==> src/rtl/period_ramp_ctrl.sv <==
// period_ramp_ctrl: slews an oscillator period word toward an accepted target.
// The word moves by at most one step every UPDATE_DIV clocks, so the
// oscillator frequency changes smoothly instead of jumping.
//
// Ports:
//   CLK          in   clock (parallel-data clock of the oscillator)
//   RESET        in   synchronous active-high reset
//   ENABLE       in   request to run the oscillator
//   TARGET_IN    in   [W]  requested period (clamped below at PERIOD_MIN)
//   STEP_IN      in   [W]  maximum period change per step (0 = single jump)
//   TARGET_VALID in   TARGET_IN/STEP_IN valid
//   TARGET_READY out  a target can be accepted (IDLE or HOLD)
//   PERIOD_OUT   out  [W] registered period word to the oscillator
//   OSC_CE       out  registered oscillator clock enable
//   BUSY         out  ramp in progress
//   DONE         out  one-cycle pulse when the target is reached
module period_ramp_ctrl #(
    parameter int unsigned PERIOD_INT_PART  = 10,
    parameter int unsigned PERIOD_FRAC_PART = 20,
    parameter logic [PERIOD_INT_PART+PERIOD_FRAC_PART-1:0] PERIOD_RESET = 30'h0075_8000,
    parameter logic [PERIOD_INT_PART+PERIOD_FRAC_PART-1:0] PERIOD_MIN   = 30'h0020_0000,
    parameter int unsigned UPDATE_DIV       = 16
) (
    input  logic                                        CLK,
    input  logic                                        RESET,
    input  logic                                        ENABLE,
    input  logic [PERIOD_INT_PART+PERIOD_FRAC_PART-1:0] TARGET_IN,
    input  logic [PERIOD_INT_PART+PERIOD_FRAC_PART-1:0] STEP_IN,
    input  logic                                        TARGET_VALID,
    output logic                                        TARGET_READY,
    output logic [PERIOD_INT_PART+PERIOD_FRAC_PART-1:0] PERIOD_OUT,
    output logic                                        OSC_CE,
    output logic                                        BUSY,
    output logic                                        DONE
);

    localparam int unsigned W  = PERIOD_INT_PART + PERIOD_FRAC_PART;
    localparam int unsigned CW = 16;
    localparam logic [CW-1:0] TICK_LAST = CW'(UPDATE_DIV - 1);

    typedef enum logic [1:0] {
        IDLE = 2'd0,
        RAMP = 2'd1,
        HOLD = 2'd2
    } state_t;

    state_t          state_q, state_d;
    logic [W-1:0]    period_q, period_d;
    logic [W-1:0]    tgt_q, tgt_d;
    logic [W-1:0]    step_q, step_d;
    logic [CW-1:0]   cnt_q, cnt_d;
    logic            osc_ce_q, osc_ce_d;
    logic            done_q, done_d;

    // Extended copies: one spare bit keeps difference and step math free of wrap.
    logic [W:0]      tgt_x, per_x, step_x, diff_x;
    logic            up;
    logic            transfer;

    // State and datapath registers
    always_ff @(posedge CLK) begin
        if (RESET) begin
            state_q  <= IDLE;
            period_q <= PERIOD_RESET;
            tgt_q    <= PERIOD_RESET;
            step_q   <= '0;
            cnt_q    <= '0;
            osc_ce_q <= 1'b0;
            done_q   <= 1'b0;
        end else begin
            state_q  <= state_d;
            period_q <= period_d;
            tgt_q    <= tgt_d;
            step_q   <= step_d;
            cnt_q    <= cnt_d;
            osc_ce_q <= osc_ce_d;
            done_q   <= done_d;
        end
    end

    // Next-state and datapath logic
    always_comb begin
        state_d  = state_q;
        period_d = period_q;
        tgt_d    = tgt_q;
        step_d   = step_q;
        cnt_d    = cnt_q;
        done_d   = 1'b0;
        osc_ce_d = ENABLE & (state_q != IDLE);

        transfer = TARGET_VALID & (state_q != RAMP);
        tgt_x    = {1'b0, tgt_q};
        per_x    = {1'b0, period_q};
        step_x   = {1'b0, step_q};
        up       = tgt_q > period_q;
        diff_x   = up ? (tgt_x - per_x) : (per_x - tgt_x);

        case (state_q)
            IDLE, HOLD: begin
                if (transfer) begin
                    tgt_d   = (TARGET_IN < PERIOD_MIN) ? PERIOD_MIN : TARGET_IN;
                    step_d  = STEP_IN;
                    cnt_d   = '0;
                    state_d = RAMP;
                end
            end
            RAMP: begin
                if (cnt_q == TICK_LAST) begin
                    cnt_d = '0;
                    // Land exactly on the target once it is within one step.
                    if ((step_q == '0) || (diff_x <= step_x)) begin
                        period_d = tgt_q;
                        state_d  = HOLD;
                        done_d   = 1'b1;
                    end else if (up) begin
                        period_d = W'(per_x + step_x);
                    end else begin
                        period_d = W'(per_x - step_x);
                    end
                end else begin
                    cnt_d = cnt_q + CW'(1);
                end
            end
            default: state_d = IDLE;
        endcase
    end

    assign TARGET_READY = (state_q != RAMP);
    assign BUSY         = (state_q == RAMP);
    assign PERIOD_OUT   = period_q;
    assign OSC_CE       = osc_ce_q;
    assign DONE         = done_q;

endmodule

==> config.mk <==
export PLATFORM = ihp-sg13g2
export DESIGN_NAME = period_ramp_ctrl
export DESIGN_NICKNAME = d
export VERILOG_FILES = /design/src/rtl/period_ramp_ctrl.sv
export SDC_FILE = /design/constraint.sdc
export NUM_CORES = 1
export LEC_CHECK = 0
export BUFFER_PORTS_ARGS = -buffer_cell sg13g2_buf_2
export CAP_MARGIN = 20
export CORE_UTILIZATION = 60
export DETAILED_ROUTE_END_ITERATION = 8
export GPL_TIMING_DRIVEN = 0
export PLACE_DENSITY = 0.79
export SYNTH_ARGS = -nofsm -noshare
export SYNTH_HDL_FRONTEND = slang
export SYNTH_SLANG_ARGS = --single-unit
==> constraint.sdc <==
create_clock -name CLK -period 4.6 [get_ports CLK]
set_clock_uncertainty 0.1 [all_clocks]
set_input_delay 0.92 -clock CLK [delete_from_list [all_inputs] [get_ports CLK]]
set_output_delay 0.92 -clock CLK [all_outputs]
set_load 0.01 [all_outputs]
==> run_results.csv, run 1 <==
group,metric,value,unit
routing,route.metal4.wl,12.8,mm
job,cap_violations,0,
clocking,numCtsBuffers,17,
routing,routed_wl,76.6,mm
setup_path,path_max_fanout,7,
sta,rsz0062_at_grt,"true",
grt,overflow,0,
setup_path,rrSetupSlack,-0.08,ns
clocking,htreeDepth,4,
logic_synthesis,synth-seq-cells,110,
floorplan,core.rowCount,52,
sta,drv_fanout,1,
grt,antenna_found_initial,0,
setup_path,cp_common_cell,"buf_16",
cells_and_area,diodes,0,
cells_and_area,area_growth,24.5,%
sta,fmax,214,MHz
floorplan,initial_core_util,61.0,%
cells_and_area,most-common-layout-cells,"buf_1 (347), nand2_1 (228), o21ai_1 (198)",
clocking,clk_pin_slew,0.03,ns
floorplan,die_x,234,um
grt,grt_pass1_vias,15276,
setup_path,cp.arrival,4.76,ns
routing,first_iter_violations,1657,
logic_synthesis,ys_types,39,
clocking,clock_latency,0.31,ns
sta,timing.final.crit_period,4.68,ns
pwr,power.density,162,nW/um^2
clocking,cts_hold_buf,0,
floorplan,die_h,234,um
routing,wl_metal3,31.6,mm
clocking,cts.sinks,110,
sta,maxSlewViolCount,0,
cells_and_area,final_layout_size_suffix_gt1_share,14.3,%
sta,tightest_slew,0.442,ns
grt,use_metal4,4.90,%
logic_synthesis,avgSynthCellArea,11.8,sq um
logic_synthesis,synthCells,2016,
placed_design,placed_cells,2333,
floorplan,dieArea,54900,sq um
cells_and_area,fin_nets,2580,
routing,via_count,17112,
setup_path,worstPathRequired,4.68,ns
placed_design,portBuffers,96,
outcome,violations,"max-fanout violations, negative setup slack",
sta,worst_slack,-0.0788,ns
clocking,cts_buffer_depth,2,
hold_path,hold_class,"flop to flop",
routing,wl_metal2,31.3,mm
cells_and_area,multi_input_area,15800,sq um
grt,grt_pass1_wl,110,mm
sta,setup_tns,-1.26,ns
grt,use_metal3,26.9,%
grt,use_metal2,40.2,%
floorplan,taps,0,
grt,grt_max_degree,17,
cells_and_area,final_common_cell,"buf_1",
pwr,p_leak,793,nW
cells_and_area,layout.area.seq,5400,sq um
floorplan,core,39100,sq um
routing,avgViaCountPerCell,6.80,
clocking,cts-root-buf,"buf_8",
floorplan,io_pins,98,
logic_synthesis,synth_seq_area_share,22.6,%
logic_synthesis,synth_area,23800,sq um
routing,wl_per_cell,30.5,um
grt,grt_use_total,17.6,%
sta,post-route-period-util,102,%
placed_design,place_congestion,0.531,
sta,final_hold_viol_count,0,
setup_path,end_kind,"flop",
routing,drc,0,
sta,setup_viol,29,
setup_path,worstSetupPathType,"flop to flop",
setup_path,cpMaxStageDelayCell,"nor4_2",
sta,maxSlewHeadroom,82.4,%
routing,firstDrtPassIters,5,
routing,detail-route-antenna-nets,0,
cells_and_area,finalNonFillerCells,2516,
clocking,cts_tree,"built",
placed_design,hpwl,57.7,mm
grt,busiest_layer,"Metal2",
outcome,status,"finished, violations left",
pwr,max-vdd-ir-drop,0.00968,V
cells_and_area,fillCellCount,1811,
logic_synthesis,yosysWarnings,1,
setup_path,cp_slowest_stage_delay,0.24,ns
setup_path,critical_path.startpoint_type,"flop",
## stage by stage
stage	power (mW)	hold slack [ns]	setup slack [ns]	instance area, sq um	util, %
after floorplan	2.68	0.175	0.913	24600	-
after global placement	3.10	0.191	-0.157	25500	65.3
after detailed placement	3.25	0.213	-2.33	26300	67.4
after CTS	4.40	0.222	0.00355	28700	73.4
after global routing	4.98	0.240	-0.309	29700	76.0
final	4.81	0.221	-0.0788	29700	76.0
## cells in the mapped netlist (all sizes together)
cell type | count | area, sq um
nor2b | 51 | 466
a21oi | 175 | 1630
a22oi | 64 | 694
o21ai | 198 | 1800
mux2 | 35 | 635
and2 | 23 | 209
buf | 234 | 2360
nand3b | 7 | 88.9
a221oi | 48 | 697
or2 | 21 | 191
a21o | 47 | 602
or3 | 11 | 140
dfrbpq | 110 | 5390
nor3 | 91 | 862
or4 | 6 | 87.1
and3 | 6 | 76.2
nand4 | 22 | 240
nand2 | 234 | 1700
tiehi | 1 | 7.26
nand2b | 66 | 604
inv | 115 | 631
nor2 | 189 | 1380
nand3 | 67 | 608
xnor2 | 93 | 1350
nor4 | 41 | 512
xor2 | 57 | 827
and4 | 4 | 58.1
## per-layer routing
layer | vias up | part of all wire [%]
Metal1 | 7802 | -
Metal2 | 7579 | 41
Metal3 | 1616 | 41
Metal4 | 115 | 17
Metal5 | - | 1.3
## critical path, delay by kind of cell, from the launching register on
kind	cells	cell delay, ns
AOI/OAI and AO/OA	9	1.25
xor gates and xnor gates	2	0.26
buffers and inverters	13	1.10
DFF	1	0.17
muxes	1	0.13
and+or+nand+nor	10	1.50
## registers in the layout, summed over array words and instances (netlist names)
register    count
PERIOD_OUT     30
step_q         30
tgt_q          30
cnt_q          16
state_q         2
DONE            1
OSC_CE          1
## where the power goes
part | switching [mW] | total (mW) | internal (mW)
combinational | 1.39 | 2.65 | 1.26
clock | 0.305 | 0.829 | 0.523
sequential | 0.00594 | 1.33 | 1.32
## path summary, 6_finish.rpt
kind | from | end | cells past startpoint
worst max-delay path | PERIOD_OUT[19] | PERIOD_OUT[14] | 35
worst min-delay path | state_q[1] | state_q[1] | 2
worst max register to register | PERIOD_OUT[19] | PERIOD_OUT[14] | 35
worst min register to register | state_q[1] | state_q[1] | 2
## cell families (layout without fill, tap and decap cells)
family                    count (synthesis)  after routing  share of synthesized area (%)
DFF                                     110            110                           22.6
xor gates and xnor gates                150            150                           9.13
buffers and inverters                   349            740                           12.6
muxes                                    35             35                           2.66
AOI/OAI and AO/OA                       532            532                           22.7
other                                     1            110                         0.0304
and+or+nand+nor                         839            839                           30.3
## cell type report
type | count | area share, %
clock buffers | 17 | 2.52
tie cells | 110 | 2.69
flip-flops and latches | 110 | 18.2
inverters | 115 | 2.13
repair buffers | 382 | 13.1
plain buffers | 224 | 8.21
clock inverters | 2 | 0.0367
multi-input cells | 1556 | 53.2
## what timing repair did
| action | 4_1_cts | 5_1_grt |
|---|---|---|
| pin swaps | 54 | 67 |
| setup buffers | 122 | 77 |
| resized for setup | 123 | 85 |
| setup endpoints to repair | 33 | 33 |
(Power assumes the default switching activity.)
==> inputs of run 2 (changes only) <==
--- a/config.mk
+++ b/config.mk
@@ -10,7 +10,7 @@
 export CORE_UTILIZATION = 60
 export DETAILED_ROUTE_END_ITERATION = 8
 export GPL_TIMING_DRIVEN = 0
-export PLACE_DENSITY = 0.79
+export PLACE_DENSITY_LB_ADDON = 0.1
 export SYNTH_ARGS = -nofsm -noshare
 export SYNTH_HDL_FRONTEND = slang
 export SYNTH_SLANG_ARGS = --single-unit
==> run_results.csv, run 2 (same netlist as run 1, synthesis figures left out) <==
group,metric,value,unit
outcome,status,"finished, violations left",
outcome,violations,"max-fanout violations, negative setup slack",
routing,detail-route-antenna-nets,0,
pwr,max-vdd-ir-drop,0.00591,V
clocking,cts_buffer_depth,2,
clocking,cts-root-buf,"buf_8",
routing,via_count,18164,
clocking,clock_latency,0.32,ns
grt,overflow,0,
job,cap_violations,0,
floorplan,taps,0,
setup_path,worstPathRequired,4.67,ns
floorplan,core.rowCount,52,
sta,worst_slack,-0.197,ns
sta,maxSlewHeadroom,83.7,%
hold_path,hold_class,"flop to flop",
floorplan,dieArea,54900,sq um
grt,antenna_found_initial,0,
setup_path,end_kind,"flop",
cells_and_area,most-common-layout-cells,"buf_1 (425), nand2_1 (228), o21ai_1 (198)",
grt,grt_pass1_vias,15771,
floorplan,die_x,234,um
pwr,power.density,161,nW/um^2
placed_design,portBuffers,96,
placed_design,hpwl,58.0,mm
setup_path,critical_path.startpoint_type,"flop",
grt,grt_use_total,18.1,%
clocking,numCtsBuffers,17,
sta,drv_fanout,1,
sta,post-route-period-util,104,%
floorplan,initial_core_util,61.0,%
routing,firstDrtPassIters,5,
sta,whs,0.225,ns
cells_and_area,area_growth,28.4,%
pwr,p_leak,764,nW
cells_and_area,finalNonFillerCells,2607,
sta,rsz0062_at_grt,"true",
floorplan,io_pins,98,
placed_design,pre_cts_slack,-2.18,ns
floorplan,core,39100,sq um
routing,avgViaCountPerCell,6.97,
sta,timing.final.crit_period,4.80,ns
grt,grt_pass1_wl,114,mm
placed_design,placed_cells,2333,
sta,setup_viol,29,
sta,fmax,208,MHz
setup_path,cp_slowest_stage_delay,0.21,ns
routing,routed_wl,81.9,mm
clocking,htreeDepth,4,
cells_and_area,fin_nets,2671,
routing,drc,0,
routing,first_iter_violations,2137,
sta,maxSlewViolCount,0,
placed_design,place_congestion,0.533,
grt,grt_max_degree,17,
setup_path,cp_common_cell,"buf_16",
clocking,clk_pin_slew,0.03,ns
setup_path,cpMaxStageDelayCell,"dfrbpq_2",
floorplan,die_h,234,um
clocking,cts.sinks,110,
cells_and_area,diodes,0,
setup_path,cp.arrival,4.87,ns
setup_path,worstSetupPathType,"flop to flop",
setup_path,path_max_fanout,8,
sta,tightest_slew,0.409,ns
cells_and_area,final_common_cell,"buf_1",
sta,final_hold_viol_count,0,
clocking,cts_hold_buf,0,
cells_and_area,final_layout_size_suffix_gt1_share,15.4,%
clocking,cts_tree,"built",
routing,wl_per_cell,31.4,um
-- run 2: changes by cell type in the layout (fill, tap and decap cells not counted), moves of 6 or more --
cell      previous run  this run
buf_1              347       425
buf_4               32        25
buf_8               31        46
buf_2              174       180
nor2b_2              5        13
dfrbpq_1           104        96
dfrbpq_2             6        14
nor2b_1             46        38
-- run 2: path summary, 6_finish.rpt --
kind                  start             to  slack, ns  cells after the start
max          PERIOD_OUT[25]  PERIOD_OUT[5]      -0.20                     37
max reg2reg  PERIOD_OUT[25]  PERIOD_OUT[5]      -0.20                     37
min                cnt_q[6]       cnt_q[6]       0.23                      2
min reg2reg        cnt_q[6]       cnt_q[6]       0.23                      2
-- run 2: power breakdown --
| group | switching [mW] | internal (mW) | total, mW |
|---|---|---|---|
| combinational | 1.47 | 1.29 | 2.76 |
| sequential | 0.00636 | 1.32 | 1.33 |
| clock | 0.309 | 0.524 | 0.833 |
-- run 2: per-layer routing --
metal	share of wire, %	GRT usage (%)	wire (um)
Metal5	1.7	0.216	1420
Metal4	19	5.14	15200
Metal3	40	27.4	32500
Metal2	40	41.7	32700
-- run 2: final cells by class --
| type | count | area, sq um |
|---|---|---|
| repair buffers | 479 | 4680 |
| tie cells | 110 | 798 |
| plain buffers | 218 | 2460 |
| multi-input cells | 1556 | 15900 |
| clock buffers | 17 | 749 |
| clock inverters | 2 | 10.9 |
| inverters | 115 | 637 |
| flip-flops and latches | 110 | 5410 |
| fillers | 1678 | 8440 |
-- run 2: worst max-delay path: cells and delay by family, from the launching register on --
family / cells / cell delay [ns]
DFF: 1 / 0.21
and+or+nand+nor: 9 / 1.22
xor gates and xnor gates: 2 / 0.25
buffers and inverters: 19 / 1.84
AOI/OAI and AO/OA: 7 / 1.01
-- run 2: stage by stage --
step	power, mW	TNS (ns)	utilization (%)	instance area [sq um]
after floorplan	2.68	0	-	24600
after global placement	3.10	-1.37	65.3	25500
after detailed placement	3.25	-62.71	67.4	26300
after CTS	4.44	0	74.1	29000
after global routing	5.08	-7.15	78.4	30600
final	4.92	-2.93	78.4	30600
-- run 2: what timing repair did --
action | 4_1_cts | 5_1_grt
setup endpoints to repair | 33 | 33
setup buffers | 154 | 159
gates resized for setup | 126 | 137
pin swaps | 56 | 116
gates cloned | 0 | 0
==> inputs of run 3 (changes only) <==
--- a/config.mk
+++ b/config.mk
@@ -7,10 +7,13 @@
 export LEC_CHECK = 0
 export BUFFER_PORTS_ARGS = -buffer_cell sg13g2_buf_2
 export CAP_MARGIN = 20
-export CORE_UTILIZATION = 60
+export CELL_PAD_IN_SITES_DETAIL_PLACEMENT = 1
+export CELL_PAD_IN_SITES_GLOBAL_PLACEMENT = 1
+export CORE_UTILIZATION = 48
 export DETAILED_ROUTE_END_ITERATION = 8
 export GPL_TIMING_DRIVEN = 0
-export PLACE_DENSITY_LB_ADDON = 0.1
+export PLACE_DENSITY_LB_ADDON = 0.2
+export SLEW_MARGIN = 10
 export SYNTH_ARGS = -nofsm -noshare
 export SYNTH_HDL_FRONTEND = slang
 export SYNTH_SLANG_ARGS = --single-unit
==> run_results.csv, run 3 (same netlist as run 1, synthesis figures left out) <==
group,metric,value,unit
cells_and_area,area_growth,25.8,%
routing,firstDrtPassIters,7,
cells_and_area,fin_nets,2606,
grt,grt_max_degree,17,
sta,drv_fanout,1,
routing,drc,0,
clocking,cts_tree,"built",
setup_path,worstSetupPathType,"flop to flop",
floorplan,die_h,258,um
clocking,clock_latency,0.32,ns
sta,fmax,199,MHz
sta,setup_viol,33,
grt,overflow,0,
setup_path,cpMaxStageDelayCell,"nor4_2",
cells_and_area,final_common_cell,"buf_1",
pwr,max-vdd-ir-drop,0.00679,V
pwr,power.density,167,nW/um^2
cells_and_area,fillCellCount,3713,
sta,maxSlewHeadroom,81.1,%
pwr,power.total,5.02,mW
outcome,violations,"max-fanout violations, negative setup slack",
cells_and_area,most-common-layout-cells,"buf_1 (365), nand2_1 (227), o21ai_1 (198)",
setup_path,critical_path.startpoint_type,"flop",
clocking,cts_buffer_depth,2,
setup_path,worstPathRequired,4.69,ns
sta,timing.final.crit_period,5.03,ns
sta,whs,0.219,ns
routing,via_count,18323,
setup_path,cp_common_cell,"buf_16",
cells_and_area,final_layout_size_suffix_gt1_share,14.6,%
clocking,cts.sinks,110,
sta,maxSlewViolCount,0,
floorplan,core,48700,sq um
sta,worst_slack,-0.428,ns
sta,post-route-period-util,109,%
placed_design,placed_area,26300,sq um
clocking,clk_pin_slew,0.04,ns
setup_path,r2r_end,"PERIOD_OUT[20]",
floorplan,initial_core_util,48.9,%
pwr,p_leak,1040,nW
grt,antenna_found_initial,0,
clocking,numCtsBuffers,17,
setup_path,timing.rr.start,"tgt_q[21]",
floorplan,core.rowCount,58,
clocking,htreeDepth,4,
grt,grt_use_total,16.5,%
setup_path,path_buf_inv,14,
placed_design,place_congestion,0.525,
placed_design,portBuffers,96,
sta,final_hold_viol_count,0,
hold_path,hold_class,"flop to flop",
routing,detail-route-antenna-nets,0,
cells_and_area,finalNonFillerCells,2542,
setup_path,critical-path-top-delay-family,"buffers and inverters",
setup_path,path_max_fanout,8,
setup_path,reg2regPathDepth,34,
sta,rsz0062_at_grt,"true",
hold_path,worstHoldStart,"cnt_q[6]",
placed_design,hpwl,66.0,mm
setup_path,cp_slowest_stage_delay,0.27,ns
routing,routed_wl,96.2,mm
sta,tightest_slew,0.474,ns
routing,first_iter_violations,2275,
grt,grt_pass1_wl,123,mm
placed_design,placed_cells,2333,
floorplan,dieArea,66500,sq um
cells_and_area,postLayoutCellArea,30000,sq um
cells_and_area,diodes,0,
setup_path,rrSetupSlack,-0.43,ns
floorplan,die_x,258,um
routing,wl_per_cell,37.8,um
setup_path,end_kind,"flop",
hold_path,hold-path-cell-count,2,
floorplan,io_pins,98,
floorplan,taps,0,
routing,avgViaCountPerCell,7.21,
hold_path,min_to,"cnt_q[6]",
grt,grt_pass1_vias,16227,
clocking,cts-root-buf,"buf_8",
setup_path,cp.arrival,5.12,ns
outcome,status,"finished, violations left",
job,cap_violations,0,
==> run 3: worst reg2reg max path: cells and delay by family (launching register included) <==
family	cells	stage delay (ns)
multiplexers	1	0.17
XOR/XNOR	3	0.47
buffers and inverters	14	1.49
AO/OA/AOI/OAI	9	1.27
AND/OR/NAND/NOR	7	1.19
flip-flops	1	0.18
==> run 3: layout make-up <==
cell class | instances | area [sq um] | area share (%)
Buffer | 224 | 2550 | 8.52
Clock buffer | 17 | 749 | 2.50
Clock inverter | 2 | 10.9 | 0.0363
Inverter | 115 | 639 | 2.13
Multi-Input combinational cell | 1556 | 15800 | 52.6
Sequential cell | 110 | 5400 | 18.0
Tie cell | 110 | 798 | 2.66
Timing Repair Buffer | 408 | 4080 | 13.6
==> run 3: what timing repair did <==
item	in CTS	in global routing
hold buffers	0	0
setup buffers	96	117
setup endpoints to repair	33	33
gates resized for setup	120	100
pin swaps	68	107
==> run 3: per-layer routing <==
metal	global-route usage [%]	part of all wire (%)	vias to the layer above	wire, um
Metal5	0.168	0.78	-	747
Metal4	2.69	16	77	15200
Metal3	25.4	40	1659	38400
Metal2	39.1	43	8726	41800
Metal1	-	-	7861	-
==> run 3: worst max-delay path by stage <==
stage	startpoint	to	cells after the start
2_1_floorplan	PERIOD_OUT[22]	PERIOD_OUT[27]	29
3_3_place_gp	PERIOD_OUT[21]	PERIOD_OUT[20]	31
3_5_place_dp	PERIOD_OUT[25]	PERIOD_OUT[4]	38
4_1_cts	tgt_q[22]	PERIOD_OUT[27]	31
5_1_grt	PERIOD_OUT[5]	PERIOD_OUT[20]	36
6_report	tgt_q[21]	PERIOD_OUT[20]	34
==> run 3: report_power, final <==
group	internal, mW	switching (mW)
clock	0.524	0.340
combinational	1.27	1.55
sequential	1.32	0.00649
==> run 3: through the flow <==
stage               setup TNS, ns  worst slack [ns]  utilization (%)
floorplan                       0             0.913                -
detailed placement         -72.03             -2.45             54.0
global route               -15.64            -0.589             61.6
global placement            -3.86            -0.179             52.3
finish                     -10.73            -0.428             61.6
CTS                             0           0.00573             58.3
